## src/rtl/fsqrt_pkg.sv

```systemverilog
// Shared types and constants for the iterative floating-point square root.
// FSQRT_EXC_EN selects IEEE special-value handling (signed zero, inf, NaN, invalid flag).
package fsqrt_pkg;

    typedef enum logic [2:0] {
        StIdle,
        StNorm,
        StIter,
        StRound,
        StDone
    } state_e;

`ifdef FSQRT_EXC_EN
    localparam bit EXC_EN = 1'b1;
`else
    localparam bit EXC_EN = 1'b0;
`endif

    // Exponent bias for an EW-bit exponent field.
    function automatic int unsigned fsqrt_bias(input int unsigned ew);
        return (32'd1 << (ew - 1)) - 32'd1;
    endfunction

    // Canonical quiet NaN {0, all-ones exponent, 1, zeros}, right-aligned in 64 bits.
    function automatic logic [63:0] fsqrt_qnan(input int unsigned ew, input int unsigned mw);
        return (((64'd1 << ew) - 64'd1) << mw) | (64'd1 << (mw - 1));
    endfunction

endpackage

```

## src/rtl/fsqrt_lzc.sv

```systemverilog
// Combinational leading-zero counter for the stored mantissa field.
// count is MW when the input is all zero.
module fsqrt_lzc
    import fsqrt_pkg::*;
#(
    parameter int unsigned MW = 23
) (
    input  logic [MW-1:0]             data,
    output logic [$clog2(MW+1)-1:0]   count,
    output logic                      all_zero
);

    localparam int unsigned CW = $clog2(MW + 1);

    // Scan from LSB upward so the highest set bit wins.
    always_comb begin
        count    = CW'(MW);
        all_zero = 1'b1;
        for (int i = 0; i < MW; i++) begin
            if (data[i]) begin
                count    = CW'(MW - 1 - i);
                all_zero = 1'b0;
            end
        end
    end

endmodule

```

## src/rtl/fsqrt_pipe.sv

```systemverilog
// Single-operand iterative square root for IEEE-style {sign, exp, mant} operands.
// One root bit per cycle by restoring digit recurrence, round-to-nearest on a guard bit.
// Optional feature: define FSQRT_EXC_EN for signed zero / inf / NaN / invalid handling.
module fsqrt_pipe
    import fsqrt_pkg::*;
#(
    parameter int unsigned EW = 8,
    parameter int unsigned MW = 23
) (
    input  logic             clk,
    input  logic             rst,
    input  logic             in_valid,
    output logic             in_ready,
    input  logic [EW+MW:0]   in_data,
    output logic             out_valid,
    input  logic             out_ready,
    output logic [EW+MW:0]   out_data,
    output logic             out_invalid
);

    localparam int unsigned DW   = EW + MW + 1;
    localparam int unsigned XW   = EW + 8;          // signed unbiased exponent workspace
    localparam int unsigned RW   = MW + 5;          // shifted partial remainder
    localparam int unsigned AW   = 2 * MW + 4;      // radicand, consumed two bits per step
    localparam int unsigned CW   = $clog2(MW + 1);
    localparam int unsigned NW   = $clog2(MW + 2) + 1;
    localparam int unsigned BIAS = fsqrt_bias(EW);
    localparam logic [DW-1:0] QNAN = DW'(fsqrt_qnan(EW, MW));

    state_e state_q, state_d;

    logic [DW-2:0] op_q;            // {exp, frac}; sign kept separately when used
    logic [AW-1:0] rad_q, rad_d;
    logic [MW+2:0] rem_q, rem_d;
    logic [MW+1:0] root_q, root_d;
    logic [EW-1:0] exp_q;
    logic [NW-1:0] cnt_q;
    logic          special_q;
    logic          invalid_q;
    logic [DW-1:0] spec_data_q;
    logic [DW-1:0] out_data_q;
    logic          out_invalid_q;

    logic [EW-1:0] op_exp;
    logic [MW-1:0] op_frac;
    logic [CW-1:0] lz;
    logic          frac_zero;

    logic [MW:0]          norm_mant;
    logic [MW+1:0]        mant_adj;
    logic signed [XW-1:0] e_unb;
    logic signed [XW-1:0] e_even;
    logic signed [XW-1:0] e_half;
    logic [EW-1:0]        norm_exp;
    logic [AW-1:0]        norm_rad;
    logic                 norm_special;
    logic                 norm_invalid;
    logic [DW-1:0]        norm_spec_data;

    logic [RW-1:0] rem_sh;
    logic [RW-1:0] trial;

    logic [MW+1:0] rnd_sum;
    logic [MW-1:0] rnd_frac;
    logic [EW-1:0] rnd_exp;

`ifdef FSQRT_EXC_EN
    logic sign_q;
`else
    logic unused_sign;
    assign unused_sign = in_data[DW-1];
`endif

    assign op_exp  = op_q[DW-2:MW];
    assign op_frac = op_q[MW-1:0];

    fsqrt_lzc #(
        .MW(MW)
    ) u_lzc (
        .data     (op_frac),
        .count    (lz),
        .all_zero (frac_zero)
    );

    // FSM next state and handshake outputs.
    always_comb begin
        state_d   = state_q;
        in_ready  = 1'b0;
        out_valid = 1'b0;
        unique case (state_q)
            StIdle: begin
                in_ready = 1'b1;
                if (in_valid) state_d = StNorm;
            end
            StNorm:  state_d = StIter;
            StIter: begin
                if (cnt_q == NW'(MW + 1)) state_d = StRound;
            end
            StRound: state_d = StDone;
            StDone: begin
                out_valid = 1'b1;
                if (out_ready) state_d = StIdle;
            end
            default: state_d = StIdle;
        endcase
    end

    // Normalise the captured operand and classify special values.
    always_comb begin
        norm_mant      = '0;
        e_unb          = '0;
        norm_special   = 1'b0;
        norm_invalid   = 1'b0;
        norm_spec_data = '0;
        if (op_exp == '0) begin
            // Subnormal: bring the leading one up to the hidden-bit position.
            norm_mant = ({1'b0, op_frac} << lz) << 1;
            e_unb     = XW'(0) - XW'(BIAS) - XW'(lz);
        end else begin
            norm_mant = {1'b1, op_frac};
            e_unb     = XW'(op_exp) - XW'(BIAS);
        end
        // Odd exponent: fold one factor of two into the radicand.
        mant_adj = e_unb[0] ? {norm_mant, 1'b0} : {1'b0, norm_mant};
        e_even   = e_unb - XW'(e_unb[0]);
        e_half   = e_even >>> 1;
        norm_exp = EW'(e_half + XW'(BIAS));
        norm_rad = {mant_adj, {(MW + 2){1'b0}}};
`ifdef FSQRT_EXC_EN
        if ((&op_exp) && !frac_zero) begin
            norm_special   = 1'b1;
            norm_spec_data = QNAN;
        end else if ((op_exp == '0) && frac_zero) begin
            norm_special   = 1'b1;
            norm_spec_data = {sign_q, {(DW - 1){1'b0}}};
        end else if (sign_q) begin
            norm_special   = 1'b1;
            norm_invalid   = 1'b1;
            norm_spec_data = QNAN;
        end else if (&op_exp) begin
            norm_special   = 1'b1;
            norm_spec_data = {1'b0, op_q};
        end
`else
        if ((op_exp == '0) && frac_zero) begin
            norm_special   = 1'b1;
            norm_spec_data = '0;
        end
`endif
    end

    // One restoring recurrence step: try 4q+1 against the shifted remainder.
    always_comb begin
        rem_sh = {rem_q, rad_q[AW-1 -: 2]};
        trial  = {1'b0, root_q, 2'b01};
        rad_d  = {rad_q[AW-3:0], 2'b00};
        if (rem_sh >= trial) begin
            rem_d  = (MW + 3)'(rem_sh - trial);
            root_d = {root_q[MW:0], 1'b1};
        end else begin
            rem_d  = rem_sh[RW-3:0];
            root_d = {root_q[MW:0], 1'b0};
        end
    end

    // Round to nearest by adding the guard bit, renormalising on carry-out.
    always_comb begin
        rnd_sum = {1'b0, root_q[MW+1:1]} + (MW + 2)'(root_q[0]);
        if (rnd_sum[MW+1]) begin
            rnd_frac = rnd_sum[MW:1];
            rnd_exp  = exp_q + 1'b1;
        end else begin
            rnd_frac = rnd_sum[MW-1:0];
            rnd_exp  = exp_q;
        end
    end

    // FSM state register.
    always_ff @(posedge clk) begin
        if (rst) begin
            state_q <= StIdle;
        end else begin
            state_q <= state_d;
        end
    end

    // Datapath registers, advanced according to the current state.
    always_ff @(posedge clk) begin
        if (rst) begin
            op_q          <= '0;
            rad_q         <= '0;
            rem_q         <= '0;
            root_q        <= '0;
            exp_q         <= '0;
            cnt_q         <= '0;
            special_q     <= 1'b0;
            invalid_q     <= 1'b0;
            spec_data_q   <= '0;
            out_data_q    <= '0;
            out_invalid_q <= 1'b0;
`ifdef FSQRT_EXC_EN
            sign_q        <= 1'b0;
`endif
        end else begin
            unique case (state_q)
                StIdle: begin
                    if (in_valid) begin
                        op_q   <= in_data[DW-2:0];
`ifdef FSQRT_EXC_EN
                        sign_q <= in_data[DW-1];
`endif
                    end
                end
                StNorm: begin
                    rad_q       <= norm_rad;
                    rem_q       <= '0;
                    root_q      <= '0;
                    cnt_q       <= '0;
                    exp_q       <= norm_exp;
                    special_q   <= norm_special;
                    invalid_q   <= norm_invalid;
                    spec_data_q <= norm_spec_data;
                end
                StIter: begin
                    rad_q  <= rad_d;
                    rem_q  <= rem_d;
                    root_q <= root_d;
                    cnt_q  <= cnt_q + 1'b1;
                end
                StRound: begin
                    out_data_q    <= special_q ? spec_data_q : {1'b0, rnd_exp, rnd_frac};
                    out_invalid_q <= special_q & invalid_q;
                end
                default: ;
            endcase
        end
    end

    assign out_data    = out_data_q;
    assign out_invalid = out_invalid_q;

endmodule

```

## config.mk

```make
export PLATFORM = asap7
export DESIGN_NAME = fsqrt_pipe
export DESIGN_NICKNAME = d
export VERILOG_FILES = /design/src/rtl/fsqrt_pkg.sv /design/src/rtl/fsqrt_lzc.sv /design/src/rtl/fsqrt_pipe.sv
export SDC_FILE = /design/constraint.sdc
export NUM_CORES = 1
export LEC_CHECK = 0
export BUFFER_PORTS_ARGS = -buffer_cell BUFx2_ASAP7_75t_R
export CAP_MARGIN = 25
export CORE_ASPECT_RATIO = 1.5
export CORE_MARGIN = 1.5
export CORE_UTILIZATION = 50
export CORNER = BC
export CTS_BUF_LIST = BUFx2_ASAP7_75t_R BUFx4_ASAP7_75t_R BUFx8_ASAP7_75t_R
export DETAILED_ROUTE_END_ITERATION = 6
export PLACE_DENSITY = 0.67
export SYNTH_ARGS = -nofsm -noshare
export SYNTH_HDL_FRONTEND = slang
export SYNTH_SLANG_ARGS = --single-unit
```

## constraint.sdc

```tcl
# times in ps, capacitances in fF
create_clock -name clk -period 850 [get_ports clk]
set_input_delay 0 -clock clk [delete_from_list [all_inputs] [get_ports clk]]
set_output_delay 0 -clock clk [all_outputs]
set_load 5 [all_outputs]
```

==> results of run 1 <==
==> registers in the layout (all words and copies together) (netlist names) <==
name       cells
root_q        25
state_q        3
exp_q          8
rem_q         26
special_q      1
cnt_q          6
op_q          31
rad_q         25
out_data      31
==> timing repair <==
item	CTS	global route
endpoints found under the hold margin	47	0
hold buffers	97	0
endpoints found under the setup margin	0	0
==> per-stage QoR <==
step                      setup WS (ps)  hold WS (ps)  area, um2  total power, mW    util
after floorplan                   438.1         11.08      164.0            2.214       -
after global placement            404.3         22.39      165.6            2.343  0.5136
after detailed placement          401.8         22.49      165.6            2.350  0.5136
after CTS                         405.8         1.534      177.2            2.591  0.5495
after global routing              393.3         2.864      177.2            2.803  0.5495
final                             407.3         3.859      177.2            2.596  0.5495
==> power by group through the flow <==
stage	logic (mW)	registers, mW	clock network, mW
3_3_place_gp	1.92	0.420	0
2_1_floorplan	1.82	0.398	0
4_1_cts	1.95	0.410	0.231
6_report	1.96	0.410	0.229
5_1_grt	2.14	0.420	0.239
3_5_place_dp	1.93	0.420	0
==> worst min-delay path, delay by kind of cell <==
family,cells,cell delay [ps]
buffers and inverters,2,45
AOI/OAI and AO/OA,1,14
==> kinds of logic after synthesis <==
kind of cell    share of synthesized area
compound gates                     0.3470
xor+xnor                          0.07533
fa+ha+maj                         0.01565
buf+inv                           0.08138
flops                              0.2775
other cells                     0.0002668
simple gates                       0.2029
==> path summary, 6_finish.rpt <==
| check | startpoint | end | slack, ps | cells after the start |
|---|---|---|---|---|
| min reg2reg | rad_q[36] | rad_q[38] | 38 | 1 |
| max | root_q[1] | out_data[29] | 407 | 12 |
| max reg2reg | root_q[1] | out_data[29] | 407 | 12 |
| min | rst | rad_q[31] | 4 | 3 |
==> area by class of cell <==
| class | instances | area share |
|---|---|---|
| inverter | 116 | 0.02872 |
| timing repair buffer | 167 | 0.06897 |
| clock inverter | 12 | 0.006172 |
| clock buffer | 20 | 0.01918 |
| sequential | 156 | 0.2568 |
| multi-input combinational | 936 | 0.5930 |
| tap | 162 | 0.02666 |
| tie | 2 | 0.0004938 |
==> cells in the final DEF, fill, tap and decap left out, drive strengths merged, types with 4 or more instances in the layout <==
| master | netlist | final |
|---|---|---|
| MAJ | 18 | 18 |
| NOR2 | 14 | 14 |
| OA22 | 6 | 6 |
| DFFHQN | 156 | 156 |
| AO221 | 13 | 13 |
| AO21 | 96 | 96 |
| OR3 | 48 | 48 |
| OA21 | 67 | 67 |
| OA31 | 5 | 5 |
| OA211 | 95 | 95 |
| AOI22 | 4 | 4 |
| OA222 | 4 | 4 |
| AND5 | 4 | 4 |
| OR2 | 24 | 24 |
| AND3 | 33 | 33 |
| OAI22 | 25 | 25 |
| AND2 | 122 | 122 |
| AND4 | 9 | 9 |
| NAND2 | 101 | 101 |
| OR5 | 7 | 7 |
| OAI21 | 27 | 27 |
| BUF | 112 | 187 |
| AO222 | 4 | 4 |
| XNOR2 | 62 | 62 |
| INV | 116 | 128 |
| AOI21 | 16 | 16 |
| AOI221 | 7 | 7 |
| AOI211 | 14 | 14 |
| XOR2 | 15 | 15 |
| AO211 | 10 | 10 |
| AO22 | 44 | 44 |
| AO32 | 31 | 31 |
==> layer usage <==
layer  wire [um]  vias up  global-route usage
M7             0        -                   0
M6             0        0                   0
M5            63        0             0.01983
M4           209       68             0.01920
M3          2170      524              0.2426
M2          1280     6873              0.1876
M1             -     4853                   -
==> results.md, run 1 <==
* CTS H-tree depth at 4
* Cts repair resizes at 0
* Least-Margin Pin Slew at approximately 190 ps
* Largest stage delay, worst path at 60 ps
* CTS clk-pin slew, worst paths at 14 ps
* Storage cell area at between 40 and 50 um2
* Setup_tns at 0 ps
* PortBufs at 67
* Share of post-route cells with drive strength above 1 at 0.4514
* CP top delay family: simple AND/OR/NAND/NOR gates
* Syn-to-layout area delta at 8.066%
* CTS buffer count at 17
* Fin crit period at roughly 440 ps
* Crit path capture type: register
* Post-CTS Setup Bufs at 0
* Top FF cell, synth: DFFHQNx1
* # rows at between 80 and 90
* Reg power frac at 0.158
* Syn Area/Cell at around 0.12 um2
* Synth top area share at 0.2775
* Slew margin rel. at 0.4012
* Biggest area consumer among synthesized cells: DFFHQNx1
* Die extent in y at between 20 and 30 um
* HP Class: primary input to register
* Placed cells at 1442
* Final GP Congestion at roughly 0.6
* Status: finished, final reports clean
* Gr ovfl total at 0
* Cell with the most instances after synthesis: DFFHQNx1
* Post-Route WL at 3724 um
* P_int at approximately 1.6 mW
* Max Cap Violations at 0
* Switch Pwr at just over 1 mW
* Switching share of total power at 0.3927
* Slew Viols, Final at 0
* Worst skew pair latency at around 51 ps
* Fraction of registers with async set/reset at 0
* Routed Antenna Nets at 0
* Avg WL per Cell at between 2 and 2.5 um
* Vias in the first global route at ~11000
* Final clock skew at ~4.2 ps
* Ranking of synthesized cells by area: DFFHQNx1, OA211x2, AND2x2, XNOR2x2, NAND2x1
* CTS tree: done
* Data arrival, critical path at slightly below 500 ps
* Fin crit share at 0.5209
* Top Ports at 71
* Critical Path RT at about 890 ps
* Clk network pwr share at 0.088
* Die ar. at approximately 450 um2
* Dpl hpwl at approximately 2600 um
* Most common cell on crit path: OR3x1
* N_diodes at 0
* Total GRT Usage at 0.09858
* Slowest-stage cell, CP: DFFHQNx1
* Highest ir drop seen on vdd at around 10 mV
* Max Buffers Root-to-Sink at 2
* Core area at ~320 um2
* Footprint of the multi-input gates at approximately 110 um2
* Kind of critical path: register to register
* Nets at 1433
* Yosys reg bits at approximately 160
* Post-synth cell types at between 40 and 50
* Crit path cell chain: OR5x1, OR5x1, OR5x2, OR3x1, OR3x1, OR2x2, OR2x2, OR3x2, OR3x1, XOR2x2, AO22x1, AND2x2
* Drc violations at 0
* DR vias at 12320
* Filler instances at 1756
* Most frequent cells after synthesis: DFFHQNx1, AND2x2, INVx1
* P_leak at 114.4 nW
* Buffers plus inverters on the worst setup path at 0
* First-pass GRT wire length at 5815 um
* Synth Cell Area at ~160 um2
* Starting Density at 0.5085
* Final Setup Violations at 0
* Power density cells at between 10000 and 15000 mW/mm2
* Max Clk Rate at ~2300 MHz
* Sequential area share after synthesis at 0.2775
* Synthesized instance count at around 1300
* DR iter-0 viols at 222
* Largest net degree at the start of global routing at between 60 and 70
* Comb power frac at 0.754
* Chip width at roughly 18 um
* Root Buffer: BUFx8
* Clock sink total at about 160
* Vias per Instance at roughly 7.8
* Ys Warns at 1
* Finished Layout Cells at approximately 1600
* Worst-path fanout max at 8
* RSZ-0062 raised after global routing: no
* Nature of the critical path startpoint: register
* DRT Pass-1 Iters at 4
* Final Hold Viols at 0
Power figures use the tool's default switching activity.
==> run 2: changes to the inputs <==
Clock period 850 ps to 418 ps, I/O delays scaled along.
==> run 2 against run 1 <==
Effect of this change: total power up 100%; sequential share of layout area shrank 0.58 points; sequential cell count unchanged; first-iteration DRC count is 1.8% higher; utilization up 1.3 points; setup slack lost 370 ps; final area rose by 2.3%; wire length rose by 1.9%; critical endpoint unchanged; largest cell class unchanged; highest routed layer unchanged.
==> results.md, run 2 (same netlist as run 1, synthesis figures left out) <==
* Hold EP: op_q[24]
* Vias in the first global route at 11690
* Max Cap Violations at 0
* Die extent in y at ~25 um
* Core area at approximately 320 um2
* M4 Wirelength at 197 um
* Slew margin rel. at 0.4903
* Slew Viols, Final at 0
* CTS clk-pin slew, worst paths at between 15 and 20 ps
* Slowest-stage cell, CP: OR5x2
* Worst reg2reg setup slack at roughly 33 ps
* Share of post-route cells with drive strength above 1 at 0.4662
* CP top delay family: simple AND/OR/NAND/NOR gates
* Buffers plus inverters on the worst setup path at 0
* Nature of the critical path startpoint: register
* DRT M2 WL at 1282 um
* Final Core Density at 0.5622
* DR iter-0 viols at between 200 and 250
* Place WS at 29.37 ps
* Most frequent cells in the layout: BUFx2, DFFHQNx1, AND2x2, INVx1, NAND2x1
* Final GP Congestion at between 0.5 and 0.6
* M3 Routed Length at 2198 um
* N_diodes at 0
* First-pass GRT wire length at between 5000 and 6000 um
* Chip width at 17.78 um
* Most common cell on crit path: OR3x1
* # rows at 81
* Worst skew pair latency at 53 ps
* Largest stage delay, worst path at about 45 ps
* Largest net degree at the start of global routing at 55
* Kind of critical path: register to register
* Commonest non-fill, non-tap cell in the layout: BUFx2
* Final Hold Viols at 0
* Vias per Instance at 7.757
* Gr ovfl total at 0
* DR vias at roughly 12000
* Hold_sp: in_data[24]
* Status: finished, final reports clean
* Crit path capture type: register
* Final Power at 5.197 mW
* Fin crit share at 0.9212
* Reg2reg path depth at 12
* Routed Antenna Nets at 0
* Root Buffer: BUFx8
* Post-CTS Setup Bufs at 0
* RSZ-0062 raised after global routing: no
* Final clock skew at 5.418 ps
* CTS tree: done
* Fin crit period at between 300 and 400 ps
* Top Ports at 71
* Least-Margin Pin Slew at around 160 ps
* CTS buffer count at 17
* Data arrival, critical path at 429 ps
* Syn-to-layout area delta at 10.57%
* Starting Density at 0.5085
* Setup_tns at 0 ps
* DRT Pass-1 Iters at 4
* Max Clk Rate at 2597 MHz
* Hold Crit Depth at 5
* Cts repair resizes at 0
* Critical Path RT at ~460 ps
* Avg WL per Cell at roughly 2.4 um
* Filler instances at 1754
* Total GRT Usage at 0.1002
* HP Class: primary input to register
* Die ar. at ~450 um2
* Power density cells at about 29000 mW/mm2
* Worst r2r dst: out_data[29]
* Dpl hpwl at about 2800 um
* Final Setup Violations at 0
* Max Buffers Root-to-Sink at 2
* PortBufs at 67
* P_leak at between 100 and 150 nW
* Drc violations at 0
* Nets at 1472
* CTS H-tree depth at 4
* Clock sink total at around 160
* Highest ir drop seen on vdd at 15.48 mV
* Post-Route WL at ~3800 um
* Worst-path fanout max at 4
* Fin worst setup slack at 32.94 ps
* Critical R2R Launch: root_q[3]
* Crit path cell chain: OR5x1, OR5x1, OR5x2, OR3x1, OR3x1, OR2x2, OR2x2, OR3x2, OR3x1, XOR2x2, AO22x1, AND2x2
## run 2: where the power goes
part	total [mW]	internal [mW]	switching, mW	leakage [nW]
Sequential	0.807	0.705	0.103	25.5
Combinational	3.93	2.24	1.69	89.7
Clock	0.458	0.211	0.248	3.68
Total	5.20	3.15	2.04	119
## run 2: metal layers
layer,GRT usage,vias up,part of all wire
M2,0.1858,6961,0.34
M1,-,4931,-
M4,0.02058,84,0.052
M6,0,0,0
M3,0.2441,513,0.58
M5,0.02764,0,0.031
M7,0,-,0
## run 2: metrics by stage
step                      area (um2)  hold WS, ps  cells
after global placement         169.1        22.36   1480
after floorplan                164.0        11.08   1322
after detailed placement       169.1        22.52   1480
after CTS                      181.3       0.7400   1610
after global routing           181.3       0.3051   1610
final                          181.3        2.222   1610
## run 2: timing repair
action / CTS / global route
endpoints found under the hold margin: 51 / 0
endpoints found under the setup margin: 0 / 0
hold buffers: 98 / 0
## run 2: area by class of cell
class                   instances  area (um2)  area share
multi-input cells             936       105.1      0.5796
flip-flops and latches        156       45.49      0.2510
repair buffers                206       15.79     0.08711
inverters                     116       5.088     0.02807
well taps                     162       4.724     0.02606
clock buffers                  18       3.047     0.01681
clock inverters                14       1.968     0.01086
tie cells                       2     0.08748   0.0004826
## run 2: worst max-delay path by stage
stage               startpoint           end  slack (ps)  depth (start not counted)
finish               root_q[3]  out_data[29]          33                         12
global route         root_q[4]  out_data[29]          25                         12
CTS                  root_q[3]  out_data[29]          32                         12
detailed placement   root_q[3]  out_data[29]          29                         12
global placement     root_q[4]  out_data[29]          32                         12
floorplan            root_q[4]  out_data[29]           6                         13
## run 2: worst register-to-register path: cells and delay by family (launching register included)
kind / cells / stage delay, ps
simple gates: 10 / 297
compound gates: 1 / 15
xor+xnor: 1 / 28
flops: 1 / 39
==> run 3: changes to the inputs <==
Settings changed: PLACE_DENSITY 0.67 to 0.68, SYNTH_HIERARCHICAL set to 1, SYNTH_MINIMUM_KEEP_SIZE set to 0.
==> run 3 against run 2 <==
Effect of this change: worst hold slack better by 1.7 ps; final area down 2.1%; utilization increased by 0.36 points; setup slack worse by 7.4 ps; sequential cell count is the same; critical endpoint is now out_data[30]; largest cell class unchanged; highest routed layer unchanged.
==> results.md, run 3 <==
* HP Class: primary input to register
* Clk network pwr share at 0.085
* Kind of critical path: register to register
* DR vias at 12120
* # rows at 80
* Total GRT Usage at 0.09781
* Crit path cell chain: OR5x1, OR5x1, OR5x1, OR4x1, OR4x1, OR5x1, OR5x1, OR3x1, XOR2x2, AO22x2
* Post-synth cell types at 40
* Max Clk Rate at between 2000 and 3000 MHz
* Slew Viols, Final at 0
* Routed Antenna Nets at 0
* Fin crit period at 392.5 ps
* Final Hold Viols at 0
* Nature of the critical path startpoint: register
* Drc violations at 0
* Final Core Density at 0.5658
* Nets at 1474
* Place WS at ~25 ps
* Data arrival, critical path at ~430 ps
* Max Buffers Root-to-Sink at 2
* Highest ir drop seen on vdd at 16.94 mV
* Most common cell on crit path: OR5x1
* Cell with the most instances after synthesis: DFFHQNx1
* Filler instances at between 1500 and 2000
* Most frequent cells after synthesis: DFFHQNx1, INVx1, AO21x1
* CTS tree: done
* Avg WL per Cell at 2.184 um
* Die extent in y at ~25 um
* Post-CTS Setup Bufs at 0
* Root Buffer: BUFx8
* Top Ports at 71
* Gr ovfl total at 0
* CTS clk-pin slew, worst paths at approximately 17 ps
* Commonest non-fill, non-tap cell in the layout: BUFx2
* Sequential area share after synthesis at 0.2855
* RSZ-0062 raised after global routing: no
* Status: finished, final reports clean
* Setup_tns at 0 ps
* Cts repair resizes at 0
* Synth top area share at 0.2855
* Largest net degree at the start of global routing at 48
* DR iter-0 viols at 256
* First-pass GRT wire length at about 5600 um
* Worst skew pair latency at about 51 ps
* Comb power frac at 0.770
* Core area at 313.8 um2
* Share of post-route cells with drive strength above 1 at 0.4324
* Starting Density at 0.5078
* Most frequent cells in the layout: BUFx2, DFFHQNx1, INVx1, AO21x1, OA211x2
* Power density cells at approximately 31000 mW/mm2
* CTS buffer count at 17
* CTS H-tree depth at 4
* Slew margin rel. at 0.4125
* Footprint of the multi-input gates at approximately 100 um2
* Synth Cell Area at between 150 and 200 um2
* Fraction of registers with async set/reset at 0
* Final Power at between 5 and 6 mW
* Final GP Congestion at just over 0.6
* Fin worst setup slack at 25.54 ps
* Chip width at between 15 and 20 um
* Ys Warns at 33
* Crit path capture type: register
* Fin crit share at 0.9389
* Largest stage delay, worst path at ~45 ps
* P_leak at between 100 and 150 nW
* Vias in the first global route at 11430
* Syn Area/Cell at between 0.1 and 0.15 um2
* Storage cell area at approximately 45 um2
* N_diodes at 0
* Switch Pwr at between 2 and 2.5 mW
* Yosys reg bits at between 150 and 200
* Dpl hpwl at 2629 um
* Top FF cell, synth: DFFHQNx1
* Clock sink total at between 150 and 200
* CP top delay family: simple AND/OR/NAND/NOR gates
* P_int at approximately 3.4 mW
* Final Setup Violations at 0
* Buffers plus inverters on the worst setup path at 0
* Post-Route WL at ~3500 um
* Die ar. at around 440 um2
* Final clock skew at 4.275 ps
* Synthesized instance count at ~1300
* Switching share of total power at 0.3752
* DRT Pass-1 Iters at 4
* Biggest area consumer among synthesized cells: DFFHQNx1
* Least-Margin Pin Slew at 188.0 ps
* Reg power frac at 0.146
* Syn-to-layout area delta at 11.43%
* Max Cap Violations at 0
* Min Hold Slack at slightly below 4 ps
* Critical Path RT at 460 ps
* Vias per Instance at roughly 7.5
* PortBufs at 67
* Slowest-stage cell, CP: OR5x1
* Worst-path fanout max at 5
* Ranking of synthesized cells by area: DFFHQNx1, XNOR2x2, OA211x2, AO21x1, AND2x2
## run 3: cell types whose count changed in the layout (fill, tap and decap cells not counted), sizes merged, moves of 7 or more
cell,before,now
AOI21,16,9
AO21,96,120
AOI211,14,4
OR4,3,13
NOR2,14,37
AO211,10,2
AO221,13,21
OAI22,25,45
AO22,44,31
AND2,122,92
OAI21,27,17
INV,127,154
NAND2,101,88
## run 3: layer usage
| metal | vias to the layer above | track usage | routed length [um] |
|---|---|---|---|
| M5 | 0 | 0.02454 | 90 |
| M6 | 0 | 0 | 0 |
| M1 | 4878 | - | - |
| M7 | - | 0 | 0 |
| M3 | 436 | 0.2454 | 2096 |
| M2 | 6727 | 0.1739 | 1156 |
| M4 | 79 | 0.02084 | 173 |
## run 3: cell type report
class,count,area share
clock buffers,18,0.01774
clock inverters,14,0.01133
inverters,143,0.03540
multi-input cells,913,0.5644
flip-flops and latches,156,0.2562
well taps,160,0.02628
tie cells,2,0.0004928
repair buffers,204,0.08812
## run 3: through the flow
stage	area, um2	instances
global placement	165.4	1482
global route	177.5	1610
CTS	177.5	1610
detailed placement	165.4	1482
finish	177.5	1610
floorplan	159.4	1314
## run 3: final timing paths
kind                                  start      endpoint  slack, ps  depth (start not counted)
worst max-delay path              root_q[3]  out_data[30]         26                         10
worst min register to register    rem_q[19]     rem_q[19]         40                          1
worst min-delay path            in_data[20]      op_q[20]          4                          5
worst max register to register    root_q[3]  out_data[30]         26                         10
## run 3: tightest hold or removal path, stage by stage
cell and delay, ps:
BUFx2 10, BUFx2 12, BUFx2 12, OA211x2 21, BUFx2 13
## run 3: kinds of logic after synthesis
| kind of cell | after synthesis | synth area share |
|---|---|---|
| AO/OA/AOI/OAI | 455 | 0.3290 |
| other | 1 | 0.0002745 |
| flip-flops | 156 | 0.2855 |
| buffers and inverters | 243 | 0.08529 |
| XOR/XNOR | 85 | 0.08557 |
| AND/OR/NAND/NOR | 356 | 0.1999 |
| adder cells (fa/ha/maj) | 17 | 0.01446 |
## run 3: power groups by stage
stage / combinational [mW] / clock [mW] / sequential [mW]
floorplan: 2.87 / 0 / 0.749
global placement: 4.37 / 0 / 0.829
detailed placement: 4.37 / 0 / 0.832
CTS: 4.38 / 0.471 / 0.804
global route: 4.30 / 0.489 / 0.803
finish: 4.24 / 0.467 / 0.803
## run 3: repair_timing
action	CTS	global route
hold buffers	96	0
endpoints found under the hold margin	41	0
setup endpoints to repair	0	0
